### config.mk
export PLATFORM = asap7
export DESIGN_NAME = wb_regfile_unpack
export DESIGN_NICKNAME = d
export VERILOG_FILES = /design/src/rtl/wb_regfile_unpack_pkg.sv /design/src/rtl/wb_regfile_unpack_regfile_2r1w.sv /design/src/rtl/wb_regfile_unpack.sv
export SDC_FILE = /design/constraint.sdc
export NUM_CORES = 1
export LEC_CHECK = 0
export BUFFER_PORTS_ARGS = -buffer_cell BUFx2_ASAP7_75t_R
export CORE_MARGIN = 1.5
export CORE_UTILIZATION = 50
export CORNER = TC
export CTS_BUF_LIST = BUFx4_ASAP7_75t_R
export CTS_CLUSTER_DIAMETER = 5
export DETAILED_ROUTE_END_ITERATION = 6
export GPL_TIMING_DRIVEN = 0
export PLACE_DENSITY = 0.7
export SYNTH_ARGS = -nofsm -noshare
export SYNTH_HDL_FRONTEND = slang
export SYNTH_SLANG_ARGS = --single-unit
export TNS_END_PERCENT = 30
### constraint.sdc
# times in ps, capacitances in fF
create_clock -name nclk -period 248 [get_ports nclk]
set_clock_uncertainty 5 [all_clocks]
set_input_delay 12.4 -clock nclk [delete_from_list [all_inputs] [get_ports nclk]]
set_output_delay 12.4 -clock nclk [all_outputs]
set_load 5 [all_outputs]
### src/rtl/wb_regfile_unpack_pkg.sv
// rtl/wb_regfile_unpack_pkg.sv - MEM/WB bus field layout shared by packer and unpacker
package wb_regfile_unpack_pkg;

    localparam int WB_DATA_LSB = 0;
    localparam int WB_DATA_MSB = 7;
    localparam int WB_DEST_LSB = 8;
    localparam int WB_DEST_MSB = 11;
    localparam int WB_WE_BIT   = 12;
    localparam int WB_BUS_W    = 13;

    localparam int WB_DATA_W = WB_DATA_MSB - WB_DATA_LSB + 1;
    localparam int WB_ADDR_W = WB_DEST_MSB - WB_DEST_LSB + 1;
    localparam int WB_NREGS  = 2 ** WB_ADDR_W;
    localparam int PC_IDX    = 15;

    function automatic logic [WB_BUS_W-1:0] wb_pack(
        input logic                 we,
        input logic [WB_ADDR_W-1:0] dest,
        input logic [WB_DATA_W-1:0] data
    );
        return {we, dest, data};
    endfunction

endpackage

### src/rtl/wb_regfile_unpack_regfile_2r1w.sv
// rtl/wb_regfile_unpack_regfile_2r1w.sv - 2-read 1-write register array with write-through bypass
import wb_regfile_unpack_pkg::*;

module regfile_2r1w #(
    parameter int DATA_W = WB_DATA_W,
    parameter int ADDR_W = WB_ADDR_W,
    parameter int NREGS  = WB_NREGS
) (
    input  logic              clk,
    input  logic              rst_n,
    input  logic              we_i,
    input  logic [ADDR_W-1:0] waddr_i,
    input  logic [DATA_W-1:0] wdata_i,
    input  logic [ADDR_W-1:0] raddr_a_i,
    input  logic [ADDR_W-1:0] raddr_b_i,
    output logic [DATA_W-1:0] rdata_a_o,
    output logic [DATA_W-1:0] rdata_b_o
);

    logic [DATA_W-1:0] regs_q [NREGS];

    always_ff @(posedge clk or negedge rst_n) begin
        if (!rst_n) begin
            for (int i = 0; i < NREGS; i++) begin
                regs_q[i] <= '0;
            end
        end else if (we_i) begin
            regs_q[waddr_i] <= wdata_i;
        end
    end

    // Bypass compare is qualified by we first so X dest/data never leak when idle.
    always_comb begin
        rdata_a_o = '0;
        rdata_b_o = '0;
        if (rst_n) begin
            rdata_a_o = (we_i && (waddr_i == raddr_a_i)) ? wdata_i : regs_q[raddr_a_i];
            rdata_b_o = (we_i && (waddr_i == raddr_b_i)) ? wdata_i : regs_q[raddr_b_i];
        end
    end

endmodule

### src/rtl/wb_regfile_unpack.sv
// rtl/wb_regfile_unpack.sv - MEM/WB bus consumer: regfile commit, PC redirect, last-write forwarding
import wb_regfile_unpack_pkg::*;

module wb_regfile_unpack #(
    parameter int DATA_W = WB_DATA_W,
    parameter int ADDR_W = WB_ADDR_W,
    parameter int NREGS  = WB_NREGS,
    parameter int PC_REG = PC_IDX,
    parameter int BUS_W  = DATA_W + ADDR_W + 1
) (
    input  logic              nclk,
    input  logic              nrst,
    input  logic [BUS_W-1:0]  wb_bus,
    input  logic [ADDR_W-1:0] rd_addr_a,
    input  logic [ADDR_W-1:0] rd_addr_b,
    output logic [DATA_W-1:0] rd_data_a,
    output logic [DATA_W-1:0] rd_data_b,
    output logic              pc_load,
    output logic [DATA_W-1:0] pc_value,
    output logic              last_wb_valid,
    output logic [ADDR_W-1:0] last_wb_dest,
    output logic [DATA_W-1:0] last_wb_data,
    output logic [7:0]        wr_count
);

    localparam logic [ADDR_W-1:0] PC_ADDR = ADDR_W'(PC_REG);

    logic              we;
    logic [ADDR_W-1:0] dest;
    logic [DATA_W-1:0] wdata;

    assign we    = wb_bus[BUS_W-1];
    assign dest  = wb_bus[DATA_W+ADDR_W-1:DATA_W];
    assign wdata = wb_bus[DATA_W-1:0];

    logic              pc_load_q,  pc_load_d;
    logic [DATA_W-1:0] pc_value_q, pc_value_d;
    logic              last_valid_q, last_valid_d;
    logic [ADDR_W-1:0] last_dest_q,  last_dest_d;
    logic [DATA_W-1:0] last_data_q,  last_data_d;
    logic [7:0]        wr_count_q,   wr_count_d;

    always_comb begin
        pc_load_d    = 1'b0;
        pc_value_d   = pc_value_q;
        last_valid_d = 1'b0;
        last_dest_d  = last_dest_q;
        last_data_d  = last_data_q;
        wr_count_d   = wr_count_q;
        if (we) begin
            last_valid_d = 1'b1;
            last_dest_d  = dest;
            last_data_d  = wdata;
            wr_count_d   = wr_count_q + 8'd1;
            if (dest == PC_ADDR) begin
                pc_load_d  = 1'b1;
                pc_value_d = wdata;
            end
        end
    end

    always_ff @(posedge nclk or negedge nrst) begin
        if (!nrst) begin
            pc_load_q    <= 1'b0;
            pc_value_q   <= '0;
            last_valid_q <= 1'b0;
            last_dest_q  <= '0;
            last_data_q  <= '0;
            wr_count_q   <= '0;
        end else begin
            pc_load_q    <= pc_load_d;
            pc_value_q   <= pc_value_d;
            last_valid_q <= last_valid_d;
            last_dest_q  <= last_dest_d;
            last_data_q  <= last_data_d;
            wr_count_q   <= wr_count_d;
        end
    end

    // R15 is still written into the array so reads of the PC register stay coherent.
    regfile_2r1w #(
        .DATA_W (DATA_W),
        .ADDR_W (ADDR_W),
        .NREGS  (NREGS)
    ) u_regfile (
        .clk       (nclk),
        .rst_n     (nrst),
        .we_i      (we),
        .waddr_i   (dest),
        .wdata_i   (wdata),
        .raddr_a_i (rd_addr_a),
        .raddr_b_i (rd_addr_b),
        .rdata_a_o (rd_data_a),
        .rdata_b_o (rd_data_b)
    );

    assign pc_load       = pc_load_q;
    assign pc_value      = pc_value_q;
    assign last_wb_valid = last_valid_q;
    assign last_wb_dest  = last_dest_q;
    assign last_wb_data  = last_data_q;
    assign wr_count      = wr_count_q;

endmodule

### asap7_excerpts/config.mk
# From asap7/config.mk (excerpt)
# A value set with ?= is a default, which the design's own settings replace.
export DONT_USE_CELLS          = *x1p*_ASAP7* *xp*_ASAP7*
export DONT_USE_CELLS          += SDF* ICG*
export IO_PLACER_H             ?= M4
export IO_PLACER_V             ?= M5
export PLACE_DENSITY ?= 0.60
export MIN_ROUTING_LAYER       ?= M2
export MIN_CLK_ROUTING_LAYER   ?= M4
export MAX_ROUTING_LAYER       ?= M7
### asap7_excerpts/tech.lef
# From asap7/lef/asap7_tech_1x_201209.lef (excerpt)
LAYER M2
  TYPE ROUTING ;
  DIRECTION HORIZONTAL ;
  WIDTH 0.018 ;
  PITCH 0.045 0.036 ;
END M2
LAYER M3
  TYPE ROUTING ;
  DIRECTION VERTICAL ;
  PITCH 0.036 ;
  WIDTH 0.018 ;
END M3
LAYER M4
  TYPE ROUTING ;
  DIRECTION HORIZONTAL ;
  PITCH 0.048 ;
  WIDTH 0.024 ;
END M4
LAYER M5
  TYPE ROUTING ;
  DIRECTION VERTICAL ;
  PITCH 0.048 ;
  WIDTH 0.024 ;
END M5
LAYER M6
  TYPE ROUTING ;
  DIRECTION HORIZONTAL ;
  PITCH 0.064 ;
  WIDTH 0.032 ;
END M6
LAYER M7
  TYPE ROUTING ;
  DIRECTION VERTICAL ;
  PITCH 0.064 ;
  WIDTH 0.032 ;
  TYPE ROUTING ;
  DIRECTION VERTICAL ;
END M7
# From asap7/lef/asap7sc7p5t_28_R_1x_220121a.lef (excerpt)
SITE asap7sc7p5t
  CLASS CORE ;
  SIZE 0.054 BY 0.270 ;
END asap7sc7p5t
### asap7_excerpts/setRC.tcl
# From asap7/setRC.tcl (excerpt)
# Resistance in kohm and capacitance in fF, per um of wire. Final timing uses extracted values instead.
set_layer_rc -layer M2 -resistance 4.62311E-02 -capacitance 1.84542E-01
set_layer_rc -layer M3 -resistance 3.63251E-02 -capacitance 1.53955E-01
set_layer_rc -layer M4 -resistance 2.03083E-02 -capacitance 1.89434E-01
set_layer_rc -layer M5 -resistance 1.93005E-02 -capacitance 1.71593E-01
set_layer_rc -layer M6 -resistance 1.18619E-02 -capacitance 1.76146E-01
set_layer_rc -layer M7 -resistance 1.25311E-02 -capacitance 1.47030E-01
set_wire_rc -signal -resistance 3.23151E-02 -capacitance 1.73323E-01
set_wire_rc -clock -resistance 5.13971E-02 -capacitance 1.44549E-01
### asap7_excerpts/cells.lib
/* Excerpt of the cell library that the flow read, with its values unchanged. It holds, for a
   selection of cell families, the type with the most instances after synthesis of the first run.
   Some cells of the worst setup path after layout of the first run are included. Some of that
   path's arcs have their delay table, in full. Where several tables fit an arc's edges, the slowest
   sets its delay; tables that set no delay on this path are left out. The other tables are samples,
   cut to their first index points. Units and nominal conditions, the same in each file, are given
   once. Other cells, attributes and tables are omitted. */
/* asap7/lib/NLDM/asap7sc7p5t_AO_RVT_TT_nldm_211120.lib.gz */
library (asap7sc7p5t_AO_RVT_TT_nldm_211120) {
  delay_model : table_lookup;
  capacitive_load_unit (1,ff);
  leakage_power_unit : "1pW";
  time_unit : "1ps";
  voltage_unit : "1V";
  nom_temperature : 25;
  nom_voltage : 0.7;
  operating_conditions (PVT_0P7V_25C) {
    process : 1;
    temperature : 25;
    voltage : 0.7;
  }
  cell (AO21x1_ASAP7_75t_R) {
    area : 0.08748;
    leakage_power () {
      value : 121.333;
    }
    pin (Y) {
      direction : output;
      function : "(A1 * A2) + (B)";
    }
    pin (A1) {
      direction : input;
      capacitance : 0.556025;
    }
    pin (A2) {
      direction : input;
      capacitance : 0.57002;
    }
    pin (B) {
      direction : input;
      capacitance : 0.570737;
    }
  }
}
/* asap7/lib/NLDM/asap7sc7p5t_INVBUF_RVT_TT_nldm_220122.lib.gz */
library (asap7sc7p5t_INVBUF_RVT_TT_nldm_211120) {
  cell (INVx1_ASAP7_75t_R) {
    area : 0.04374;
    leakage_power () {
      value : 51.1588;
    }
    pin (Y) {
      direction : output;
      function : "!A";
    }
    pin (A) {
      direction : input;
      capacitance : 0.619928;
    }
  }
}
/* asap7/lib/NLDM/asap7sc7p5t_OA_RVT_TT_nldm_211120.lib.gz */
library (asap7sc7p5t_OA_RVT_TT_nldm_211120) {
  lu_table_template (delay_template_7x7_x1) {
    variable_1 : input_net_transition;
    variable_2 : total_output_net_capacitance;
  }
  cell (OA211x2_ASAP7_75t_R) {
    area : 0.11664;
    leakage_power () {
      value : 158.446;
    }
    pin (Y) {
      direction : output;
      function : "(A1 * B * C) + (A2 * B * C)";
      timing () {
        related_pin : "B";
        timing_sense : positive_unate;
        timing_type : combinational;
        when : "(A1 * A2 * C)";
        cell_fall (delay_template_7x7_x1) {
          index_1 ("5, 10, 20, 40, 80, 160, 320");
          index_2 ("1.44, 2.88, 5.76, 11.52, 23.04, 46.08, 92.16");
          values ( \
            "35.09, 39.0991, 45.5272, 56.2338, 75.6081, 113.393, 188.486", \
            "36.8354, 40.8781, 47.2683, 57.9714, 77.4708, 115.231, 190.341", \
            "40.1358, 44.159, 50.5925, 61.3056, 80.8182, 118.601, 193.693", \
            "47.7278, 51.6978, 58.1822, 68.9126, 88.4301, 126.244, 201.343", \
            "61.6576, 65.7377, 72.195, 82.9658, 102.491, 140.269, 215.308", \
            "82.877, 87.5061, 94.5731, 105.796, 125.486, 163.275, 238.28", \
            "113.474, 118.779, 126.622, 138.773, 158.961, 196.839, 271.905" \
          );
        }
      }
    }
    pin (A1) {
      direction : input;
      capacitance : 0.488092;
    }
    pin (A2) {
      direction : input;
      capacitance : 0.516908;
    }
    pin (B) {
      direction : input;
      capacitance : 0.393812;
    }
    pin (C) {
      direction : input;
      capacitance : 0.404454;
    }
  }
}
/* asap7/lib/NLDM/asap7sc7p5t_SEQ_RVT_TT_nldm_220123.lib */
library (asap7sc7p5t_SEQ_RVT_TT_nldm_220123) {
  lu_table_template (delay_template_7x7) {
    variable_1 : input_net_transition;
    variable_2 : total_output_net_capacitance;
  }
  power_lut_template (passive_power_template_7x1) {
    variable_1 : input_transition_time;
  }
  cell (DFFASRHQNx1_ASAP7_75t_R) {
    area : 0.37908;
    leakage_power () {
      value : 288.555;
    }
    pin (QN) {
      direction : output;
      function : "IQN";
      timing () {
        related_pin : "CLK";
        timing_sense : non_unate;
        timing_type : rising_edge;
        cell_rise (delay_template_7x7) {
          index_1 ("5, 10, 20, 40, 80, 160, 320");
          index_2 ("0.72, 1.44, 2.88, 5.76, 11.52, 23.04, 46.08");
          values ( \
            "51.286, 56.4726, 65.0016, 79.1087, 103.387, 149.391, 240.437", \
            "53.0107, 58.1956, 66.7304, 80.8384, 105.117, 151.12, 242.151", \
            "56.3661, 61.5683, 70.0939, 84.197, 108.496, 154.343, 245.679", \
            "61.9452, 67.1315, 75.668, 89.7751, 114.05, 160.054, 251.087", \
            "69.8395, 75.034, 83.5705, 97.6775, 121.97, 167.944, 259.157", \
            "80.5917, 85.7686, 94.3048, 108.414, 132.658, 178.637, 269.669", \
            "94.6007, 99.7828, 108.309, 122.414, 146.703, 192.672, 283.54" \
          );
        }
      }
    }
    pin (CLK) {
      direction : input;
      capacitance : 0.462899;
      internal_power () {
        when : "(!D * !RESETN * !SETN * !QN)";
        rise_power (passive_power_template_7x1) {
          index_1 ("5, 10, 20");
          values ( \
            "0.267014, 0.264108, 0.259228" \
          );
        }
      }
    }
    pin (D) {
      direction : input;
      capacitance : 0.561679;
    }
    pin (RESETN) {
      direction : input;
      capacitance : 0.73979;
    }
    pin (SETN) {
      direction : input;
      capacitance : 1.07945;
    }
    ff (IQN,IQNN) {
      clear : "!SETN";
      clocked_on : "CLK";
      next_state : "!D";
      preset : "!RESETN";
    }
  }
}
/* asap7/lib/NLDM/asap7sc7p5t_SIMPLE_RVT_TT_nldm_211120.lib.gz */
library (asap7sc7p5t_SIMPLE_RVT_TT_nldm_211120) {
  cell (NAND2x1_ASAP7_75t_R) {
    area : 0.08748;
    leakage_power () {
      value : 91.2355;
    }
    pin (Y) {
      direction : output;
      function : "(!A) + (!B)";
    }
    pin (A) {
      direction : input;
      capacitance : 0.990183;
    }
    pin (B) {
      direction : input;
      capacitance : 0.990331;
    }
  }
}
Word-level counts from Yosys, hierarchy flattened
Index checks and enable logic that the tools add are counted.
{"block": "op_classes", "n_addsub": 1, "magnitude_cmp": 4, "eq_ne": 3, "mux": 16, "bitwise_logic": 3, "reduce_logical": 4}
{"op": "$bwmux W128", "n": 1}
{"op": "$mux W8", "n": 9}
{"op": "$bmux W8 S4", "n": 2}
{"op": "$demux W8 S4", "n": 1}
{"op": "$ge A5 B5 Y1 const B", "n": 3}
{"op": "$not A4 Y5", "n": 3}
{"op": "$add A8 B1 Y8 const B", "n": 1}
{"op": "$eq A4 B4 Y1", "n": 2}
{"op": "$lt A5 B1 Y1 const B", "n": 1}
{"op": "$eq A4 B4 Y1 const B", "n": 1}
{"op": "$logic_and A1 B1 Y1", "n": 3}
{"op": "$mux W1", "n": 3}
{"op": "$reduce_and A2 Y1", "n": 1}
{"block": "totals", "reg_bits": 158, "inputBits": 23, "out_inout_bits": 46, "elab_cells": 53}

Longest topological paths before layout
Gate-level depths: netlist of the first run.
{"block": "depth", "ltp_word": 6, "mapped_depth": 8}

Cells and area by module
From an unflattened synthesis of the first run, not the netlist that was laid out.
{"block": "hier_totals", "hier_cells": 1070, "hier_area_um2": 146.208}
{"module": "regfile_2r1w", "instances": 1, "cells_per_inst": 945, "area_each_um2": 126.861, "seq_area_each_um2": 48.522}
{"module": "wb_regfile_unpack", "instances": 1, "cells_per_inst": 125, "area_each_um2": 19.348, "seq_area_each_um2": 11.372}

Worst setup path after synthesis of the first run
No wires, ideal clock.
{"block": "synth_timing", "path_kind": "reg-to-reg", "startpoint": "register wr_count_q[0] (netlist: wr_count[0])", "endpoint": "register wr_count_q[7] (netlist: wr_count[7])", "setup_ps": 19.0, "arrival_ps": 213.1, "slack_ps": 10.9, "stages_incl_launch_ff": 5, "path_buffers": 0, "synth_period_minus_slack_ps": 237.1, "cell_sequence": "DFFASRHQNx1 OR4x1 OR4x1 OR2x2 XNOR2x2"}
{"block": "synth_via", "elab_chain_cells": 1}
{"item": "from (decl)", "line_no": "wb_regfile_unpack.sv:41", "rtl": "logic [7:0] wr_count_q, wr_count_d;"}
{"item": "from (signal assigned)", "line_no": "wb_regfile_unpack.sv:76", "rtl": "wr_count_q <= wr_count_d;"}
{"item": "$add A8 B1 Y8", "line_no": "wb_regfile_unpack.sv:54", "rtl": "wr_count_d = wr_count_q + 8'd1;"}
No other way between the ends.
A chain may end at the register's enable or synchronous reset.

Final worst setup path of the first run
{"block": "layout_timing", "startpoint": "register u_regfile.regs_q[34] (netlist bit)", "endpoint": "output port rd_data_a[2]"}
{"block": "layout_via", "elab_chain_cells": 5}
{"item": "from (decl)", "line_no": "wb_regfile_unpack_regfile_2r1w.sv:20", "rtl": "logic [DATA_W-1:0] regs_q [NREGS];"}
{"item": "from (signal, indexed assignment)", "line_no": "wb_regfile_unpack_regfile_2r1w.sv:28", "rtl": "regs_q[waddr_i] <= wdata_i;"}
{"item": "$bmux W8 S4", "line_no": "wb_regfile_unpack_regfile_2r1w.sv:37", "rtl": "rdata_a_o = (we_i && (waddr_i == raddr_a_i)) ? wdata_i : regs_q[raddr_a_i];"}
{"item": "$mux W8 (not written as such) (2 in a row)", "line_no": "wb_regfile_unpack_regfile_2r1w.sv:37"}
{"item": "$mux W8", "line_no": "wb_regfile_unpack_regfile_2r1w.sv:37"}
{"item": "$mux W8", "line_no": "wb_regfile_unpack_regfile_2r1w.sv:36", "rtl": "if (rst_n) begin"}
{"item": "to (decl)", "line_no": "wb_regfile_unpack.sv:16", "rtl": "output logic [DATA_W-1:0] rd_data_a,"}
No other way between the ends. The select of a mux whose other input is x is not followed.

Use of the excerpt's cells after synthesis of the first run
{"cell": "DFFASRHQNx1", "n": 150, "total_area_um2": 56.862}
{"cell": "NAND2x1", "n": 140, "total_area_um2": 12.247}
{"cell": "AO21x1", "n": 129, "total_area_um2": 11.285}
{"cell": "OA211x2", "n": 88, "total_area_um2": 10.264}
{"cell": "INVx1", "n": 87, "total_area_um2": 3.805}
{"cell": "types not in the excerpt (28)", "n": 443, "total_area_um2": 45.431}
{"cell": "all cells", "n": 1037, "total_area_um2": 139.895}

Slew, load and delay along the final worst setup path of the first run
Extracted parasitics: loads include the wires, and delays are computed at the effective capacitance, not at the whole load.
{"block": "layout_launch", "path_kind": "reg-to-output", "launch_clk_at_ps": 79.3}
{"cell": "DFFASRHQNx1", "arc": "CLK->QN", "edges": "rise->rise", "wire_delay_in_ps": 0.0, "in_slew_ps": 26.7, "fanout": 3, "output_load_fF": 3.82, "cell_delay_ps": 76.2}
{"cell": "NAND2x1", "arc": "A->Y", "edges": "rise->fall", "wire_delay_in_ps": 0.8, "in_slew_ps": 48.9, "fanout": 1, "output_load_fF": 0.58, "cell_delay_ps": 13.2}
{"cell": "OA211x2", "arc": "C->Y", "edges": "fall->fall", "wire_delay_in_ps": 0.0, "in_slew_ps": 14.1, "fanout": 1, "output_load_fF": 1.01, "cell_delay_ps": 38.8}
{"cell": "OR3x1", "arc": "B->Y", "edges": "fall->fall", "wire_delay_in_ps": 0.1, "in_slew_ps": 13.8, "fanout": 1, "output_load_fF": 1.95, "cell_delay_ps": 35.0}
{"cell": "AO221x1", "arc": "B1->Y", "edges": "fall->fall", "wire_delay_in_ps": 0.5, "in_slew_ps": 21.3, "fanout": 1, "output_load_fF": 0.53, "cell_delay_ps": 30.3}
{"cell": "OA211x2", "arc": "B->Y", "edges": "fall->fall", "wire_delay_in_ps": 0.0, "in_slew_ps": 11.3, "fanout": 1, "output_load_fF": 2.20, "cell_delay_ps": 39.2}
{"cell": "BUFx6f", "arc": "A->Y", "edges": "fall->fall", "wire_delay_in_ps": 0.5, "in_slew_ps": 18.5, "fanout": 1, "output_load_fF": 5.20, "cell_delay_ps": 22.1}
{"block": "layout_capture", "arrival_ps": 337.0, "t_required_ps": 230.6, "slack_ps": -106.4}

==> results of run 1 <==
## final timing paths
kind                                       from               endpoint  cells past startpoint
min reg2reg                     last_wb_data[5]        last_wb_data[5]                      2
min in group asynchronous                  nrst  u_regfile.regs_q[108]                      6
max reg2reg                         wr_count[0]            wr_count[7]                      4
max                        u_regfile.regs_q[34]           rd_data_a[2]                      6
min                                  wb_bus[12]          last_wb_valid                      5
max in group asynchronous                  nrst   u_regfile.regs_q[24]                      6
## worst max-delay path, cell delays in order (launching register included)
cell and delay (ps):
DFFASRHQNx1 76, NAND2x1 13, OA211x2 39, OR3x1 35
AO221x1 30, OA211x2 39, BUFx6f 22
## timing repair
| item | 4_1_cts | 5_1_grt |
|---|---|---|
| setup buffers | 11 | 8 |
| hold buffers | 39 | 0 |
| pin swaps | 13 | 21 |
| setup endpoints to repair | 18 | 25 |
| resized for setup | 63 | 4 |
| endpoints found under the hold margin | 105 | 0 |
## routing by layer
metal,vias to the layer above,track usage (%),share of wire [%]
M7,-,0,0
M6,0,0,0
M5,0,2.196,1.9
M4,77,5.114,15
M3,969,25.16,49
M2,6291,29.14,34
M1,3940,-,-
## logic make-up after synthesis
kind of cell | synth area share (%)
AO/OA/AOI/OAI | 26.64
AND/OR/NAND/NOR | 21.77
buffers and inverters | 9.297
flip-flops | 40.65
XOR/XNOR | 1.615
other | 0.03127
## cell type report
cell class	count	area, sq um	area share [%]
Tap cell	122	3.558	2.164
Sequential cell	150	56.86	34.59
Tie cell	150	6.561	3.991
Inverter	90	4.053	2.466
Buffer	104	9.069	5.517
Timing Repair Buffer	115	10.80	6.572
Clock buffer	18	1.837	1.118
Multi-Input combinational cell	692	69.98	42.57
Clock inverter	14	1.662	1.011
## power groups by stage
stage | clock, W | sequential, W | combinational, W
floorplan | 0 | 0.00103 | 0.000738
detailed placement | 0 | 0.00106 | 0.000886
global route | 0.000473 | 0.00105 | 0.00100
global placement | 0 | 0.00107 | 0.000871
CTS | 0.000451 | 0.00104 | 0.000945
finish | 0.000449 | 0.00104 | 0.000969
## sequential cells by signal (all words and copies together), names as in the netlist
register and cells:
wr_count 8, pc_load 1, pc_value 7, last_wb_dest 4, last_wb_valid 1, u_regfile.regs_q 121, last_wb_data 8
## placed cells by master (no fill, tap or decap), types with 4 or more instances in the layout
master and count:
AND2x2 61, AO21x1 129, AO221x1 8, AO32x1 8, AOI221x1 24, BUFx2 127
BUFx3 61, BUFx4 18, BUFx4f 6, BUFx6f 20, DFFASRHQNx1 150, INVx1 83
INVx2 9, INVx4 4, NAND2x1 140, NOR2x1 67, OA211x2 88, OA21x2 82
OR3x1 46, OR4x1 6, OR5x1 4, TIEHIx1 150, XNOR2x2 6, XOR2x2 7
## through the flow
step           power (W)  cells
3_3_place_gp    0.001937   1363
3_5_place_dp    0.001948   1365
2_1_floorplan   0.001763   1186
6_report        0.002462   1455
4_1_cts         0.002438   1447
5_1_grt         0.002530   1455
==> impl_metrics.json, run 1 <==
{
  "outcome": "finished with violations",
  "violations": "setup timing",
  "grtUsageTotal_pct": 12.58,
  "p_sw_w": 0.0009214,
  "tightest_slew_ps": 203.5,
  "synthCells": 1037,
  "grt_pass1_vias": 9699,
  "yosysWarnings": 1,
  "viasPerCell": 7.751,
  "wl_m4_microns": 619,
  "ys_top_cells_by_count": "150 x DFFASRHQNx1, 140 x NAND2x1, 129 x AO21x1",
  "synth.area.top_cells": "DFFASRHQNx1 41%, NAND2x1 8.8%, AO21x1 8.1%, OA211x2 7.3%, OA21x2 6.0%",
  "place_area_sq_um": 154.9,
  "yosys.area.top_type": "DFFASRHQNx1",
  "gp_congestion": 0.6340,
  "synth_top_area_share_pct": 40.65,
  "first_pass_iters": 4,
  "grt_max_degree": 58,
  "cts_sinks": 150,
  "postLayoutCellArea_sq_um": 164.4,
  "n_fill_cell": 1546,
  "cts_buffers": 17,
  "drtIter0Drc": 424,
  "finalCoreUtilization_pct": 59.82,
  "io_pins": 69,
  "overflow": 0,
  "die_w_microns": 19.73,
  "nets": 1343,
  "io_buffers": 55,
  "start_util_pct": 50.90,
  "fin_crit_ps": 354.4,
  "synth_area_sq_um": 139.9,
  "rows": 61,
  "critPathLaunchType": "flip-flop",
  "max-cap-violations": 0,
  "async_flop_share_pct": 100.0,
  "slew_violations": 0,
  "synth_ff_type": "DFFASRHQNx1",
  "critPathArrivalTime_ps": 337,
  "hp-class": "in2reg",
  "dr_total_vias": 11280,
  "pwr-share-clk_pct": 18.2,
  "cts_root_buf": "BUFx4",
  "finalSetupViolCount": 20,
  "place_ws_ps": -40.44,
  "fin_crit_sh_pct": 142.9,
  "p_leak_nw": 111.5,
  "setup_ws_ps": -106.4,
  "combinationalPowerShare_pct": 39.3,
  "rsz0062_at_grt": "true",
  "slew_headroom_pct": 36.39,
  "post_drt_wl_per_cell_microns": 2.801,
  "die-area_sq_um": 389.1,
  "worstSetupPathType": "reg2out",
  "synth_cell_types": 33,
  "whs_ps": 4.998,
  "dieHeight_microns": 19.73,
  "crit_fanout": 3,
  "synth.most_common_cell": "DFFASRHQNx1",
  "synth_seq_area_share_pct": 40.65,
  "finalSetupTns_ps": -1597,
  "pwr-share-seq_pct": 42.4,
  "post-dp-hpwl_mm": 2.869,
  "syn_area_per_cell_sq_um": 0.1349,
  "dr_wl_m3_mm": 1.978,
  "worst_ir_drop_vdd_uv": 8650,
  "antenna_cells": 0,
  "area_growth_pct": 17.51,
  "cts_buffer_depth": 2,
  "end_kind": "output port",
  "clk_pin_slew_ps": 27,
  "reg2reg_slack_ps": -9,
  "crit_required_ps": 231,
  "route.detailed.drc": 0,
  "clk_latency_ps": 81,
  "report.final.hold_viol_count": 0,
  "wl_mm": 4.076,
  "power_density_mw_per_mm2": 14980,
  "drive_above_1_share_pct": 38.03,
  "tritoncts": "done",
  "drt-m2-wl_mm": 1.399,
  "htreeDepth": 4,
  "final_antenna_net_count": 0,
  "swShare_pct": 37.42,
  "yosys_register_bits": 150,
  "grt_pass1_wl_mm": 5.898,
  "fmax_ghz": 2.821,
  "intPower_w": 0.001541,
  "core_area_sq_um": 274.8
}
Power figures use the tool's default switching activity.
==> run 2: changes to the inputs <==
- CORE_UTILIZATION: 50 -> 40
- PLACE_DENSITY: 0.7 -> default
- SYNTH_HIERARCHICAL: default -> 1
- SYNTH_MINIMUM_KEEP_SIZE: default -> 0
==> run 2 against run 1 <==
Against the previous run:
- the run still ends with setup timing unresolved
- critical path type unchanged
- total power is 4.4% higher
- largest power group unchanged
- setup slack better by 12 ps
- non-clock buffer count is 25 higher
- global-route usage is 2.0 points lower
- maximum frequency is 3.4% higher
- wire length is 5.9% higher
- register-to-register slack better by 52 ps
- synthesized area is 4.5% higher
- synthesized cell count is 3.2% higher
==> impl_metrics.json, run 2 <==
{
  "dr_wl_m3_mm": 2.087,
  "power_density_mw_per_mm2": 14720,
  "outcome": "finished with violations",
  "ys_top_cells_by_count": "165 x NAND2x1, 158 x DFFASRHQNx1, 114 x OA21x2",
  "fin_crit_ps": 342.8,
  "rows": 70,
  "max-cap-violations": 0,
  "yosys_register_bits": 158,
  "critPathLaunchType": "flip-flop",
  "report.final.hold_viol_count": 0,
  "start_util_pct": 40.58,
  "nets": 1416,
  "io_buffers": 66,
  "synth.most_common_cell": "NAND2x1",
  "place_area_sq_um": 162.8,
  "slew_violations": 0,
  "p_leak_nw": 122.6,
  "fmax_ghz": 2.917,
  "core_area_sq_um": 360.3,
  "tritoncts": "done",
  "area_growth_pct": 19.52,
  "dp.cells": 1434,
  "grt_pass1_wl_mm": 6.222,
  "die_w_microns": 22.12,
  "postLayoutCellArea_sq_um": 174.7,
  "critPathArrivalTime_ps": 325,
  "dr_total_vias": 11850,
  "reg2reg_slack_ps": 43,
  "end_kind": "output port",
  "synth_ff_type": "DFFASRHQNx1",
  "viasPerCell": 7.666,
  "violations": "setup timing",
  "yosys.area.top_type": "DFFASRHQNx1",
  "synth_top_area_share_pct": 40.97,
  "min_from": "wb_bus[8]",
  "worstSetupPathType": "reg2out",
  "die-area_sq_um": 489.2,
  "synth_seq_area_share_pct": 40.97,
  "cts_buffer_depth": 2,
  "cts_sinks": 158,
  "clk_latency_ps": 82,
  "post-dp-hpwl_mm": 3.017,
  "yosysWarnings": 33,
  "tightest_slew_ps": 225.0,
  "hold_depth": 4,
  "finalSetupViolCount": 16,
  "synthCells": 1070,
  "max_flop_register": "u_regfile/regs_q",
  "worst_ir_drop_vdd_uv": 4668,
  "crit_fanout": 3,
  "drive_above_1_share_pct": 40.61,
  "hp-class": "in2reg",
  "wl_mm": 4.316,
  "final_cell_mix": "165 x NAND2x1, 158 x DFFASRHQNx1, 158 x TIEHIx1",
  "drtIter0Drc": 419,
  "synth_area_sq_um": 146.2,
  "first_pass_iters": 4,
  "fin_crit_sh_pct": 138.2,
  "synth_cell_types": 34,
  "syn_area_per_cell_sq_um": 0.1366,
  "synth.area.top_cells": "DFFASRHQNx1 41%, NAND2x1 9.9%, OA21x2 8.0%, OA211x2 7.7%, AO21x1 6.5%",
  "htreeDepth": 4,
  "crit-reg2reg-launch": "wr_count[3]",
  "grt_pass1_vias": 10110,
  "clk_pin_slew_ps": 29,
  "wl_m4_microns": 524,
  "cts_root_buf": "BUFx4",
  "route.detailed.drc": 0,
  "gp_congestion": 0.6160,
  "holdPathEnd": "pc_load",
  "grtUsageTotal_pct": 10.56,
  "slew_headroom_pct": 29.67,
  "io_pins": 69,
  "async_flop_share_pct": 100.0,
  "setup_ws_ps": -94.76,
  "crit_required_ps": 231,
  "dieHeight_microns": 22.12,
  "largest_register_ff_count": 128,
  "post_drt_wl_per_cell_microns": 2.792,
  "final_antenna_net_count": 0,
  "overflow": 0,
  "drt-m2-wl_mm": 1.601,
  "antenna_cells": 0,
  "r2r-end": "wr_count[7]",
  "rsz0062_at_grt": "true",
  "grt_max_degree": 55,
  "fin_cells": 1546,
  "reg2reg_depth": 3,
  "layout_commonest_cell": "NAND2x1",
  "cts_buffers": 17
}
==> run 2: changes by cell type after synthesis, sizes merged, moves of 13 or more <==
| cell | previous run | this run |
|---|---|---|
| AND2 | 62 | 48 |
| NOR2 | 67 | 50 |
| OR3 | 46 | 59 |
| AO21 | 129 | 115 |
| NAND2 | 140 | 168 |
| OA21 | 82 | 114 |
==> run 2: metrics by stage <==
| step | utilization (%) | hold WS, ps | worst slack (ps) | setup TNS [ps] | total power, W |
|---|---|---|---|---|---|
| 2_1_floorplan | - | -13.76 | 27.56 | 0 | 0.001821 |
| 3_3_place_gp | 44.95 | 34.37 | -299.0 | -16343 | 0.002013 |
| 3_5_place_dp | 45.20 | 26.80 | -33.97 | -876.3 | 0.002017 |
| 4_1_cts | 48.42 | 0.2384 | -95.64 | -1512 | 0.002567 |
| 5_1_grt | 48.50 | 1.663 | -106.5 | -1672 | 0.002650 |
| 6_report | 48.50 | 7.386 | -94.76 | -1481 | 0.002572 |
==> run 2: cell type report <==
type	count	area [sq um]
Tie cell	158	6.911
Multi-Input combinational cell	723	72.35
Clock inverter	15	2.799
Buffer	96	9.798
Inverter	91	4.082
Sequential cell	158	59.89
Timing Repair Buffer	148	13.09
Fill cell	1876	185.5
Clock buffer	17	1.735
Tap cell	140	4.082
==> run 2: kinds of logic after synthesis <==
| logic type | after synthesis | synth area share, % |
|---|---|---|
| AND/OR/NAND/NOR | 351 | 21.75 |
| XOR/XNOR | 15 | 1.655 |
| buffers and inverters | 187 | 9.493 |
| AO/OA/AOI/OAI | 357 | 26.08 |
| other | 2 | 0.05983 |
| flip-flops | 158 | 40.97 |
==> run 2: worst max path at each step <==
stage,cells after the start,from,slack (ps),endpoint
after global routing,6,u_regfile/regs_q[71],-107,rd_data_a[7]
after global placement,5,nrst,-299,rd_data_a[0]
after CTS,6,u_regfile/regs_q[71],-96,rd_data_a[7]
final,6,u_regfile/regs_q[10],-95,rd_data_a[2]
after detailed placement,8,rd_addr_b[3],-34,rd_data_b[0]
after floorplan,5,u_regfile/regs_q[9],28,rd_data_a[1]
==> run 2: what timing repair did <==
action	in CTS	in global routing
setup buffers	23	1
endpoints found under the setup margin	16	17
pin swaps	42	16
endpoints found under the hold margin	148	2
hold buffers	54	2
gates resized for setup	46	3
==> run 2: report_power, final <==
group          switching [W]  total, W  leakage [nW]  internal, W
clock network       0.000327  0.000488          3.94     0.000161
logic               0.000477   0.00101          89.7     0.000537
registers           0.000163   0.00107          29.0     0.000906
==> run 2: critical path, stage by stage (launching register included) <==
cell	delay [ps]
DFFASRHQNx1	78
NAND2x1	13
OA211x2	35
OR3x1	35
AO32x1	34
OA21x2	27
BUFx6f	21
==> run 2: layer usage <==
layer	global-route usage, %	share of wire [%]	vias up
M7	0	0	-
M6	0	0	0
M5	2.046	2.4	0
M4	3.846	12	95
M3	20.80	48	826
M2	25.03	37	6796
M1	-	-	4134
